### src/rtl/lmac_pkg.sv
// lmac_pkg
// Shared definitions for the LMAC receive path.
//   - Bit positions of the frame markers inside the 40-bit word control.
//   - Idle word constants used when a synthetic terminator word is built.
//   - State encoding of the frame admission controller.
package lmac_pkg;

   localparam int CTRL_PRE_SOF = 32;
   localparam int CTRL_SOF     = 33;
   localparam int CTRL_PRE_EOF = 34;
   localparam int CTRL_EOF     = 35;
   localparam int CTRL_ERR     = 36;

   // An idle word carries 0x07 in every byte and flags every byte as control
   localparam logic [255:0] IDLE_DATA = {32{8'h07}};
   localparam logic [31:0]  IDLE_CTRL = 32'hffff_ffff;

   typedef enum logic [1:0] {
      ST_IDLE,
      ST_PASS,
      ST_DISCARD,
      ST_TERM
   } admit_state_e;

endpackage

### src/rtl/rx_frame_cnt.sv
// rx_frame_cnt
// Three wrapping per-frame statistics counters, each advanced by one-cycle
// increment strobes.
// Ports:
//   clk_i, reset_i            clock and asynchronous active-high reset
//   incOk_i, incDrop_i,       increment strobes, one count per high cycle
//   incTrunc_i
//   framesOk_o, framesDrop_o, counter values, wrap modulo 2^CNT_W
//   framesTrunc_o
module rx_frame_cnt #(
   parameter int CNT_W = 16
) (
   input  logic             clk_i,
   input  logic             reset_i,
   input  logic             incOk_i,
   input  logic             incDrop_i,
   input  logic             incTrunc_i,
   output logic [CNT_W-1:0] framesOk_o,
   output logic [CNT_W-1:0] framesDrop_o,
   output logic [CNT_W-1:0] framesTrunc_o
);

   // Counters simply roll over at the top of their range; software reads
   // differences, so wrapping is harmless.
   always_ff @(posedge clk_i or posedge reset_i) begin
      if (reset_i) begin
         framesOk_o    <= '0;
         framesDrop_o  <= '0;
         framesTrunc_o <= '0;
      end else begin
         if (incOk_i)    framesOk_o    <= framesOk_o    + CNT_W'(1);
         if (incDrop_i)  framesDrop_o  <= framesDrop_o  + CNT_W'(1);
         if (incTrunc_i) framesTrunc_o <= framesTrunc_o + CNT_W'(1);
      end
   end

endmodule

### src/rtl/rx_frame_admit.sv
// rx_frame_admit
// Frame-level admission controller between the rx_100G datapath and the BR
// FIFO. Space is checked once per frame at its sof word, so every frame is
// written whole, dropped whole, or cut short with eof+err so the FIFO never
// holds an unterminated frame.
// Ports:
//   x_clk, reset        datapath clock, asynchronous active-high reset
//   linkup              link status from the RX datapath
//   we_in/data_in/      input word valid, 256-bit data, 40-bit control
//   ctrl_in             (ctrl_in[33]=sof, ctrl_in[35]=eof)
//   fifo_free           free words in the BR FIFO
//   fifo_we/fifo_data/  registered write port toward the BR FIFO,
//   fifo_ctrl           fifo_ctrl[36] marks an errored (cut) frame
//   frames_ok/_drop/    wrapping statistics counters
//   _trunc
//   ovf_err             sticky overflow flag, cleared only by reset
module rx_frame_admit
   import lmac_pkg::*;
#(
   parameter int MAX_WORDS = 48,
   parameter int FREE_W    = 10,
   parameter int CNT_W     = 16
) (
   input  logic              x_clk,
   input  logic              reset,
   input  logic              linkup,
   input  logic              we_in,
   input  logic [255:0]      data_in,
   input  logic [39:0]       ctrl_in,
   input  logic [FREE_W-1:0] fifo_free,
   output logic [255:0]      fifo_data,
   output logic [39:0]       fifo_ctrl,
   output logic              fifo_we,
   output logic [CNT_W-1:0]  frames_ok,
   output logic [CNT_W-1:0]  frames_drop,
   output logic [CNT_W-1:0]  frames_trunc,
   output logic              ovf_err
);

   localparam int WCNT_W = $clog2(MAX_WORDS + 1);
   localparam logic [WCNT_W-1:0] WCNT_LAST = WCNT_W'(MAX_WORDS - 1);
   localparam logic [FREE_W-1:0] FREE_MIN  = FREE_W'(MAX_WORDS);

   admit_state_e      state_q, state_d;
   logic [WCNT_W-1:0] wcnt_q, wcnt_d;
   logic              we_q, we_d;
   logic [255:0]      data_q, data_d;
   logic [39:0]       ctrl_q, ctrl_d;
   logic              ovf_q, ovf_d;
   logic              incOk, incDrop, incTrunc;
   logic              sof, eof, admit, startFrame, singleWord;
   logic [39:0]       passCtrl;
   logic              unusedCtrl;

   assign sof      = ctrl_in[CTRL_SOF];
   assign eof      = ctrl_in[CTRL_EOF];
   assign admit    = linkup && (fifo_free >= FREE_MIN);
   assign passCtrl = {4'b0000, ctrl_in[35:0]};

   // The top nibble of the input control carries nothing for this block
   assign unusedCtrl = ^ctrl_in[39:36];

   // Next-state logic. The per-state case decides what the word means for the
   // frame already open; an sof that must open a new frame only raises
   // startFrame, and the shared admission block below handles it the same way
   // from IDLE, from an eof+sof word in PASS and from an eof+sof word in
   // DISCARD. Within PASS the checks run overflow, eof, truncation, then
   // link loss, which is the required priority order.
   always_comb begin
      state_d    = state_q;
      wcnt_d     = wcnt_q;
      we_d       = 1'b0;
      data_d     = data_q;
      ctrl_d     = ctrl_q;
      ovf_d      = ovf_q;
      incOk      = 1'b0;
      incDrop    = 1'b0;
      incTrunc   = 1'b0;
      startFrame = 1'b0;
      case (state_q)
         ST_IDLE: begin
            if (we_in && sof) startFrame = 1'b1;
         end
         ST_PASS: begin
            if (we_in) begin
               if (fifo_free == '0) begin
                  ovf_d   = 1'b1;
                  state_d = ST_DISCARD;
               end else begin
                  we_d   = 1'b1;
                  data_d = data_in;
                  ctrl_d = passCtrl;
                  if (eof) begin
                     incOk   = 1'b1;
                     state_d = ST_IDLE;
                     wcnt_d  = '0;
                     if (sof) startFrame = 1'b1;
                  end else if (wcnt_q == WCNT_LAST) begin
                     ctrl_d[CTRL_EOF] = 1'b1;
                     ctrl_d[CTRL_ERR] = 1'b1;
                     incTrunc         = 1'b1;
                     state_d          = ST_DISCARD;
                     wcnt_d           = '0;
                  end else begin
                     wcnt_d = wcnt_q + WCNT_W'(1);
                  end
               end
            end else if (!linkup) begin
               state_d = ST_TERM;
            end
         end
         ST_DISCARD: begin
            if (we_in && eof) begin
               state_d = ST_IDLE;
               if (sof) startFrame = 1'b1;
            end
         end
         ST_TERM: begin
            we_d     = 1'b1;
            data_d   = IDLE_DATA;
            ctrl_d   = {3'b000, 1'b1, 1'b1, 3'b000, IDLE_CTRL};
            incTrunc = 1'b1;
            wcnt_d   = '0;
            state_d  = ST_IDLE;
         end
         default: state_d = ST_IDLE;
      endcase

      // Outside IDLE the eof bit of a shared word closes the previous frame,
      // so only from IDLE does eof make the new frame a single-word frame.
      singleWord = eof && (state_q == ST_IDLE);
      if (startFrame) begin
         if (admit) begin
            we_d   = 1'b1;
            data_d = data_in;
            ctrl_d = passCtrl;
            wcnt_d = WCNT_W'(1);
            if (singleWord) begin
               incOk   = 1'b1;
               state_d = ST_IDLE;
            end else begin
               state_d = ST_PASS;
            end
         end else begin
            incDrop = 1'b1;
            state_d = singleWord ? ST_IDLE : ST_DISCARD;
         end
      end
   end

   // All controller state and the FIFO write port are registered here, so
   // every output follows its input word by exactly one cycle and reset
   // abandons any open frame at once.
   always_ff @(posedge x_clk or posedge reset) begin
      if (reset) begin
         state_q <= ST_IDLE;
         wcnt_q  <= '0;
         we_q    <= 1'b0;
         data_q  <= '0;
         ctrl_q  <= '0;
         ovf_q   <= 1'b0;
      end else begin
         state_q <= state_d;
         wcnt_q  <= wcnt_d;
         we_q    <= we_d;
         data_q  <= data_d;
         ctrl_q  <= ctrl_d;
         ovf_q   <= ovf_d;
      end
   end

   assign fifo_we   = we_q;
   assign fifo_data = data_q;
   assign fifo_ctrl = ctrl_q;
   assign ovf_err   = ovf_q;

   // Counter strobes come from the same next-state logic as the write, so the
   // counters move on the same edge that raises fifo_we.
   rx_frame_cnt #(
      .CNT_W(CNT_W)
   ) uCnt (
      .clk_i        (x_clk),
      .reset_i      (reset),
      .incOk_i      (incOk),
      .incDrop_i    (incDrop),
      .incTrunc_i   (incTrunc),
      .framesOk_o   (frames_ok),
      .framesDrop_o (frames_drop),
      .framesTrunc_o(frames_trunc)
   );

endmodule

### config.mk
export PLATFORM = ihp-sg13g2
export DESIGN_NAME = rx_frame_admit
export DESIGN_NICKNAME = d
export VERILOG_FILES = /design/src/rtl/lmac_pkg.sv /design/src/rtl/rx_frame_cnt.sv /design/src/rtl/rx_frame_admit.sv
export SDC_FILE = /design/constraint.sdc
export NUM_CORES = 1
export LEC_CHECK = 0
export BUFFER_PORTS_ARGS = -buffer_cell sg13g2_buf_2
export CAP_MARGIN = 10
export CORE_ASPECT_RATIO = 1.25
export CORE_MARGIN = 20
export CORE_UTILIZATION = 54
export CTS_CLUSTER_DIAMETER = 200
export CTS_CLUSTER_SIZE = 6
export DETAILED_ROUTE_END_ITERATION = 16
export PLACE_DENSITY_LB_ADDON = 0.15
export SETUP_SLACK_MARGIN = 0.15
export SYNTH_ARGS = -nofsm -noshare
export SYNTH_HDL_FRONTEND = slang
export SYNTH_SLANG_ARGS = --single-unit
### constraint.sdc
create_clock -name x_clk -period 18.4 [get_ports x_clk]
set_clock_uncertainty 0.1 [all_clocks]
set_input_delay 1.84 -clock x_clk [delete_from_list [all_inputs] [get_ports x_clk]]
set_output_delay 1.84 -clock x_clk [all_outputs]
set_load 0.02 [all_outputs]
==> impl_metrics.env, run 1 <==
export IMPL_status="complete, but fails checks"
export IMPL_violations="max-fanout violations"
export IMPL_ctsResizeCount=0
export IMPL_wl_mm=77.5
export IMPL_clk_pin_slew_ps=20
export IMPL_max_slew_worst_pin_slew_ps=417
export IMPL_arrival_ps=4290
export IMPL_clockBufferDepth=3
export IMPL_clk_latency_ps=390
export IMPL_min_period_ps=4130
export IMPL_worst_slack_ps=14270
export IMPL_hold_viol_final=0
export IMPL_via_per_inst=6.00
export IMPL_crit_type="primary input to register"
export IMPL_area_delta_synth_final_pct=33.4
export IMPL_yosysWarnings=1
export IMPL_cp_start_kind="primary input"
export IMPL_crit_path_end_kind="register"
export IMPL_whs_ps=170
export IMPL_nWellTaps=0
export IMPL_rsz0062_at_grt="false"
export IMPL_cts_tree="done"
export IMPL_synth_top_area_share_pct=60.8
export IMPL_p_int_mw=2.35
export IMPL_fp_dieArea_um2=72900
export IMPL_layout_nets=2740
export IMPL_fmax_ghz=0.242
export IMPL_wl_metal3_mm=38.0
export IMPL_hold_buffers=0
export IMPL_p_switching_mw=0.886
export IMPL_numCtsBuffers=76
export IMPL_die_width_um=246
export IMPL_whs_path_depth=1
export IMPL_rows=67
export IMPL_drc=0
export IMPL_grt_pass1_vias=14900
export IMPL_cts_sinks=354
export IMPL_synth_area_top_cells="dfrbpq_1, inv_1, nand4_1"
export IMPL_start_util_pct=54.9
export IMPL_h_tree_depth=4
export IMPL_overflow=0
export IMPL_wl_metal2_mm=36.7
export IMPL_groute_usage_overall_pct=13.6
export IMPL_drtIter0Drc=851
export IMPL_drv_fanout=1
export IMPL_cts_root_buf="buf_8"
export IMPL_r2r_start="state_q[1]$_DFFE_PP0P_"
export IMPL_dpl_hpwl_mm=62.5
export IMPL_leakage_nw=1190
export IMPL_synth_largest_area_cell="dfrbpq_1"
export IMPL_critPathRequiredTime_ps=18560
export IMPL_gp_congestion=0.664
export IMPL_max_cap_violations=0
export IMPL_pre_cts_slack_ps=13910
export IMPL_post_route_period_util_pct=22.5
export IMPL_portBuffers=651
export IMPL_hold_end="fifo_ctrl[37]$_DFF_PP0_"
export IMPL_r2r_end="fifo_data[69]$_DFF_PP0_"
export IMPL_drv_slew=0
export IMPL_synth_area_per_cell_um2=17.7
export IMPL_power_density_nw_per_um2=85.0
export IMPL_setup_viol=0
export IMPL_wl_per_cell_um=31.9
export IMPL_critPathMaxFanout=8
export IMPL_fin_tns_setup_ps=0
export IMPL_drt_first_pass_iters=5
export IMPL_ys_seq_elements=354
export IMPL_yosysSeqAreaShare_pct=60.8
export IMPL_grt_max_degree=17
export IMPL_grt_antenna_before_repair=0
export IMPL_syn_num_nets=1925
export IMPL_grt_pass1_wl_mm=113
export IMPL_vdd_drop_max_v=0.00174
export IMPL_drive_gt1_share_pct=30.2
export IMPL_synth_main_ff_cell="dfrbpq_1"
export IMPL_post_cts_setup_buffers=0
export IMPL_hold_start="fifo_ctrl[37]$_DFF_PP0_"
export IMPL_slew_headroom_pct=83.4
export IMPL_synthCells=1615
export IMPL_p_clk_share_pct=27.7
export IMPL_syn_area_um2=28500
export IMPL_core_area_um2=51900
export IMPL_die_h_um=297
export IMPL_reg2reg_depth=12
export IMPL_min_path_type="register to register"
export IMPL_ios=656
export IMPL_drtAntennaViolNets=0
export IMPL_r2r_slack_ps=15680
export IMPL_vias=14600
export IMPL_seq_power_share_pct=47.3
export IMPL_wl_metal4_mm=2.75
export IMPL_n_antenna_cell=0
export IMPL_swShare_pct=27.4
export IMPL_ys_types=32
export IMPL_combPwrFrac_pct=25.0
-- worst max-delay path, stage by stage --
cell	delay [ps]
buf_2	60
nor4_1	80
nand3_1	70
buf_1	180
nand3_1	340
o21ai_1	400
buf_1	250
buf_1	220
buf_1	190
buf_1	180
buf_1	160
buf_1	200
a22oi_1	110
-- worst max path at each step --
| stage | from | endpoint | slack (ps) | depth (start not counted) |
|---|---|---|---|---|
| floorplan | reset | fifo_ctrl[0]$_DFF_PP0_ | 10290 | 1 |
| global placement | fifo_free[5] | fifo_data[169]$_DFF_PP0_ | 13900 | 13 |
| detailed placement | fifo_free[4] | fifo_data[168]$_DFF_PP0_ | 13910 | 13 |
| CTS | fifo_free[4] | fifo_data[168]$_DFF_PP0_ | 14290 | 13 |
| global route | fifo_free[4] | fifo_data[169]$_DFF_PP0_ | 13990 | 13 |
| finish | fifo_free[4] | fifo_data[168]$_DFF_PP0_ | 14270 | 13 |
-- metrics by stage --
| stage | std cells | area [um^2] | util [%] | power [mW] |
|---|---|---|---|---|
| after floorplan | 1615 | 28500 | - | 2.02 |
| after global placement | 2352 | 34400 | 66.2 | 2.31 |
| after detailed placement | 2352 | 34400 | 66.2 | 2.33 |
| after CTS | 2433 | 38000 | 73.2 | 3.23 |
| after global routing | 2433 | 38000 | 73.2 | 3.35 |
| final | 2433 | 38000 | 73.2 | 3.23 |
-- synthesized netlist by cell type, drive strengths merged, types with 4 or more instances --
library cell    n
and2           13
nand3          18
buf           131
and3            8
xnor2          19
nor3           18
a22oi         132
nor2           20
and4            4
nor4            6
dfrbpq        354
a21oi          28
inv           440
xor2           28
nand2          24
nand4         182
a221oi          6
o21ai         172
-- registers in the layout (all words and copies together), names as in the netlist --
name / count
wcnt_q: 6
fifo_data: 256
fifo_we: 1
uCnt.framesOk_o: 16
fifo_ctrl: 40
uCnt.framesTrunc_o: 16
ovf_err: 1
uCnt.framesDrop_o: 16
state_q: 2
-- power by group through the flow --
stage / registers, mW / clock network (mW) / logic, mW
floorplan: 1.69 / 0 / 0.328
global placement: 1.52 / 0 / 0.788
detailed placement: 1.53 / 0 / 0.803
CTS: 1.53 / 0.898 / 0.808
global route: 1.55 / 0.927 / 0.871
finish: 1.53 / 0.895 / 0.809
-- cells in the final DEF, fill, tap and decap left out, types with 8 or more instances in the layout --
cell type  Yosys  final
buf_2         50    651
inv_1        440    440
dfrbpq_1     354    354
buf_1         35    217
nand4_1      182    182
o21ai_1      172    172
a22oi_1      132    132
buf_16         2     80
xor2_1        28     28
a21oi_1       27     27
nand2_1       24     24
nor2_1        20     20
xnor2_1       19     19
nand3_1       18     18
nor3_1        17     17
and2_1        13     13
and3_1         8      8
-- logic make-up (layout without fill, tap and decap cells) --
family                    after synthesis  in the layout  share of synthesized area [%]
buffers and inverters                 571           1389                           14.1
DFF                                   354            354                           60.8
xor gates and xnor gates               47             47                           2.39
AOI/OAI and AO/OA                     341            341                           11.8
and+or+nand+nor                       301            301                           10.8
muxes                                   1              1                         0.0637
-- routing by layer --
layer,GRT usage (%),part of all wire [%],vias to the layer above
Metal5,0,0.066,-
Metal3,23.5,49,423
Metal1,-,-,7263
Metal4,0.203,3.5,4
Metal2,31.4,47,6906
-- final cells by class --
class	instances	area, um^2
fill	2216	13900
multi-input combinational	690	7150
inverter	440	2400
clock buffer	81	3650
sequential	354	17300
timing repair buffer	868	7480
Note: power is estimated with default switching activity, not from simulation.
==> inputs of run 2 (changes only) <==
CORE_UTILIZATION = 45   (was 54)
clock period = 3.6 ns   (was 18.4 ns; I/O delays follow)
==> impl_metrics.env, run 2 (same netlist as run 1, synthesis figures left out) <==
export IMPL_start_util_pct=46.0
export IMPL_drtAntennaViolNets=0
export IMPL_critPathMaxFanout=8
export IMPL_hold_viol_final=0
export IMPL_crit_type="register to register"
export IMPL_post_cts_setup_buffers=0
export IMPL_crit_path_end_kind="register"
export IMPL_nWellTaps=0
export IMPL_worst_slack_ps=1120
export IMPL_drive_gt1_share_pct=29.0
export IMPL_crit_buf_inv=6
export IMPL_crit_path_start="state_q[0]$_DFFE_PP0P_"
export IMPL_cp_slowest_cell="buf_1"
export IMPL_hold_start="data_in[26]"
export IMPL_swShare_pct=27.5
export IMPL_gp_congestion=0.634
export IMPL_vias=15000
export IMPL_power_density_nw_per_um2=419
export IMPL_ios=656
export IMPL_wl_metal4_mm=2.99
export IMPL_p_switching_mw=4.58
export IMPL_wl_mm=81.5
export IMPL_clk_pin_slew_ps=20
export IMPL_setup_viol=0
export IMPL_die_h_um=321
export IMPL_rsz0062_at_grt="false"
export IMPL_pre_cts_slack_ps=1060
export IMPL_fp_dieArea_um2=85200
export IMPL_r2r_start="state_q[0]$_DFFE_PP0P_"
export IMPL_dp_cells=2361
export IMPL_portBuffers=651
export IMPL_drtIter0Drc=821
export IMPL_h_tree_depth=4
export IMPL_n_antenna_cell=0
export IMPL_stdcell_count=2543
export IMPL_combPwrFrac_pct=25.3
export IMPL_min_path_type="primary input to register"
export IMPL_max_cap_violations=0
export IMPL_grt_pass1_wl_mm=116
export IMPL_clockBufferDepth=3
export IMPL_worstPathCellList="buf_1 -> buf_1 -> nand2b_1 -> a21o_1 -> nand3_1 -> buf_1 -> buf_1 -> buf_1 -> buf_1 -> nand4_1 -> o21ai_1"
export IMPL_grt_max_degree=17
export IMPL_slew_headroom_pct=79.9
export IMPL_drv_fanout=1
export IMPL_drc=0
export IMPL_min_period_ps=2480
export IMPL_grt_pass1_vias=15300
export IMPL_rows=73
export IMPL_fin_tns_setup_ps=0
export IMPL_final_cell_mix="buf_2, inv_1, dfrbpq_1"
export IMPL_seq_power_share_pct=47.1
export IMPL_p_int_mw=12.1
export IMPL_violations="max-fanout violations"
export IMPL_status="complete, but fails checks"
export IMPL_layout_nets=2850
export IMPL_dpl_hpwl_mm=63.9
export IMPL_final_common_cell="buf_2"
export IMPL_arrival_ps=2640
export IMPL_drv_slew=0
export IMPL_wl_metal3_mm=39.1
export IMPL_groute_usage_overall_pct=11.9
export IMPL_cp_slowest_stage_delay_ps=260
export IMPL_vdd_drop_max_v=0.0124
export IMPL_post_route_period_util_pct=68.8
export IMPL_wl_metal2_mm=39.3
export IMPL_core_area_um2=62000
export IMPL_area_delta_synth_final_pct=39.4
export IMPL_drt_first_pass_iters=4
export IMPL_clk_latency_ps=400
export IMPL_leakage_nw=1720
export IMPL_critPathRequiredTime_ps=3760
export IMPL_wl_per_cell_um=32.1
export IMPL_p_clk_share_pct=27.6
export IMPL_die_width_um=265
export IMPL_grt_antenna_before_repair=0
export IMPL_overflow=0
export IMPL_path_common_cell="buf_1"
export IMPL_cts_tree="done"
export IMPL_fmax_ghz=0.404
export IMPL_numCtsBuffers=76
export IMPL_cts_root_buf="buf_8"
export IMPL_via_per_inst=5.90
export IMPL_cp_start_kind="register"
export IMPL_crit_family="buffers and inverters"
export IMPL_ctsResizeCount=0
export IMPL_largest_reg_flops=256
export IMPL_cts_sinks=354
export IMPL_max_slew_worst_pin_slew_ps=503
[run 2: power groups by stage]
stage / sequential, mW / clock [mW] / combinational (mW)
6_report: 7.83 / 4.59 / 4.22
5_1_grt: 7.93 / 4.78 / 4.55
4_1_cts: 7.82 / 4.62 / 4.18
3_5_place_dp: 7.84 / 0 / 4.12
3_3_place_gp: 7.81 / 0 / 4.06
2_1_floorplan: 8.53 / 0 / 1.68
[run 2: through the flow]
step           utilization [%]  area, um^2  hold WS, ps  total power [mW]
3_5_place_dp              55.6       34400          167              12.0
6_report                  64.1       39700         37.6              16.6
5_1_grt                   64.1       39700        -4.12              17.3
2_1_floorplan                -       28500          191              10.2
3_3_place_gp              55.6       34400          164              11.9
4_1_cts                   63.4       39300       0.0245              16.6
[run 2: worst paths after layout]
check	end	slack [ps]	depth (start not counted)
min in group asynchronous	fifo_data[58]$_DFF_PP0_	220	3
min	fifo_data[26]$_DFF_PP0_	40	3
max in group asynchronous	fifo_data[178]$_DFF_PP0_	2250	6
max	fifo_data[91]$_DFF_PP0_	1120	11
max reg2reg	fifo_data[91]$_DFF_PP0_	1120	11
min reg2reg	fifo_ctrl[38]$_DFF_PP0_	170	1
[run 2: final cells by class]
type                            instances  area (um^2)
Fill cell                            3010        22200
Sequential cell                       354        17300
Timing Repair Buffer                  978         9200
Multi-Input combinational cell        690         7150
Clock buffer                           81         3650
Inverter                              440         2400
[run 2: timing repair]
item / in CTS / in global routing
setup endpoints to repair: 0 / 0
hold endpoints to repair: 73 / 28
hold buffers: 73 / 28
[run 2: metal layers]
metal | track usage, % | vias to the layer above | part of all wire [%]
Metal4 | 0.287 | 10 | 3.7
Metal5 | 0.0735 | - | 0.21
Metal3 | 20.4 | 407 | 48
Metal1 | - | 7484 | -
Metal2 | 27.7 | 7097 | 48
[run 2: worst min-delay path, delay by kind of cell]
kind,cells,cell delay [ps]
buffers and inverters,2,90
AOI/OAI and AO/OA,1,40
==> inputs of run 3 (changes only) <==
CORE_UTILIZATION = 50   (was 45)
clock period = 2.52 ns   (was 3.6 ns; I/O delays follow)
==> impl_metrics.env, run 3 (same netlist as run 1, synthesis figures left out) <==
export IMPL_crit_type="register to register"
export IMPL_wl_per_cell_um=34.6
export IMPL_rows=69
export IMPL_cp_slowest_stage_delay_ps=240
export IMPL_drtAntennaViolNets=0
export IMPL_p_int_mw=17.4
export IMPL_area_delta_synth_final_pct=51.1
export IMPL_largest_reg_flops=256
export IMPL_hold_start="ctrl_in[35]"
export IMPL_p_switching_mw=6.97
export IMPL_seq_power_share_pct=46.1
export IMPL_groute_usage_overall_pct=15.5
export IMPL_fp_dieArea_um2=77800
export IMPL_crit_path_end_kind="register"
export IMPL_rsz0062_at_grt="false"
export IMPL_status="complete, but fails checks"
export IMPL_cp_slowest_cell="dfrbpq_1"
export IMPL_gp_congestion=0.664
export IMPL_power_density_nw_per_um2=567
export IMPL_start_util_pct=51.3
export IMPL_fin_tns_setup_ps=0
export IMPL_clk_pin_slew_ps=20
export IMPL_crit_path_start="state_q[0]$_DFFE_PP0P_"
export IMPL_worstPathCellList="buf_1 -> nand2b_1 -> a21o_1 -> nand3_1 -> buf_2 -> buf_2 -> buf_1 -> buf_1 -> nand4_1 -> o21ai_1"
export IMPL_hold_viol_final=0
export IMPL_slew_headroom_pct=81.4
export IMPL_min_period_ps=2120
export IMPL_final_common_cell="buf_2"
export IMPL_cts_sinks=354
export IMPL_path_common_cell="buf_1"
export IMPL_drt_first_pass_iters=8
export IMPL_clk_latency_ps=390
export IMPL_violations="max-fanout violations"
export IMPL_grt_max_degree=17
export IMPL_nWellTaps=0
export IMPL_cp_start_kind="register"
export IMPL_layout_nets=3057
export IMPL_crit_family="buffers and inverters"
export IMPL_placed_area_um2=34600
export IMPL_grt_pass1_wl_mm=137
export IMPL_core_area_um2=55600
export IMPL_drv_slew=0
export IMPL_min_path_type="primary input to register"
export IMPL_n_fill_cell=1945
export IMPL_fmax_ghz=0.472
export IMPL_die_width_um=254
export IMPL_clockBufferDepth=3
export IMPL_drv_fanout=1
export IMPL_grt_pass1_vias=17000
export IMPL_via_per_inst=6.23
export IMPL_vias=17100
export IMPL_swShare_pct=28.6
export IMPL_cts_tree="done"
export IMPL_cts_root_buf="buf_8"
export IMPL_die_h_um=307
export IMPL_fin_area_um2=43100
export IMPL_grt_antenna_before_repair=0
export IMPL_drtIter0Drc=1438
export IMPL_combPwrFrac_pct=26.8
export IMPL_wl_mm=95.2
export IMPL_p_clk_share_pct=27.0
export IMPL_drc=0
export IMPL_dpl_hpwl_mm=63.3
export IMPL_ios=656
export IMPL_overflow=0
export IMPL_crit_buf_inv=5
export IMPL_max_cap_violations=0
export IMPL_leakage_nw=1260
export IMPL_final_cell_mix="buf_2, inv_1, dfrbpq_1"
export IMPL_portBuffers=651
export IMPL_h_tree_depth=4
export IMPL_critPathRequiredTime_ps=2670
export IMPL_numCtsBuffers=76
export IMPL_critPathMaxFanout=8
export IMPL_r2r_start="state_q[0]$_DFFE_PP0P_"
export IMPL_arrival_ps=2270
export IMPL_dp_cells=2376
export IMPL_n_antenna_cell=0
export IMPL_vdd_drop_max_v=0.00782
export IMPL_post_route_period_util_pct=84.1
export IMPL_max_slew_worst_pin_slew_ps=467
export IMPL_stdcell_count=2750
export IMPL_setup_viol=0
export IMPL_drive_gt1_share_pct=27.6
-- run 3: cell count changes in the layout (fill, tap and decap cells not counted), sizes merged --
cell and delta:
buf +16, dlygate4sd3 +191
-- run 3: timing repair --
action	in CTS	in global routing
gates resized for setup	0	0
setup endpoints to repair	0	36
hold buffers	292	0
endpoints found under the hold margin	292	0
setup buffers	0	1
-- run 3: worst register-to-register path, stage by stage, from the launching register on --
cell and delay, ps:
dfrbpq_1 240, buf_1 170, nand2b_1 130, a21o_1 190, nand3_1 180, buf_2 200
buf_2 160, buf_1 170, buf_1 170, nand4_1 180, o21ai_1 80
-- run 3: through the flow --
stage | util (%) | hold slack (ps) | total power [mW] | setup slack [ps]
after global routing | 77.5 | 87.8 | 25.2 | 197
after global placement | 62.3 | 163 | 17.0 | 379
final | 77.5 | 84.0 | 24.4 | 401
after floorplan | - | 191 | 14.6 | 425
after detailed placement | 62.3 | 166 | 17.1 | 335
after CTS | 77.5 | 51.9 | 24.0 | 312
-- run 3: worst paths after layout --
check / slack [ps] / cells past startpoint / to
worst min register to register: 170 / 1 / uCnt.framesOk_o[15]$_DFFE_PP0P_
worst max-delay path: 400 / 10 / fifo_data[94]$_DFF_PP0_
worst max register to register: 400 / 10 / fifo_data[94]$_DFF_PP0_
worst min-delay path: 80 / 4 / wcnt_q[3]$_DFF_PP0_
max in group asynchronous: 1110 / 7 / fifo_ctrl[16]$_DFF_PP0_
min in group asynchronous: 370 / 3 / fifo_data[22]$_DFF_PP0_
-- run 3: layer usage --
| metal | wire, um | track usage, % |
|---|---|---|
| Metal5 | 157 | 0.0396 |
| Metal4 | 7010 | 1.23 |
| Metal3 | 41300 | 23.5 |
| Metal2 | 46800 | 39.1 |
-- run 3: area by class of cell --
class | count | area (um^2) | area share [%]
flip-flops and latches | 354 | 17300 | 40.3
multi-input cells | 690 | 7150 | 16.6
inverters | 440 | 2400 | 5.57
clock buffers | 81 | 3650 | 8.48
repair buffers | 1185 | 12500 | 29.1
-- run 3: power groups by stage --
stage	registers [mW]	clock network [mW]	logic (mW)
after floorplan	12.2	0	2.40
after global routing	11.4	6.83	6.95
final	11.3	6.61	6.55
after detailed placement	11.2	0	5.94
after CTS	11.2	6.57	6.25
after global placement	11.1	0	5.82
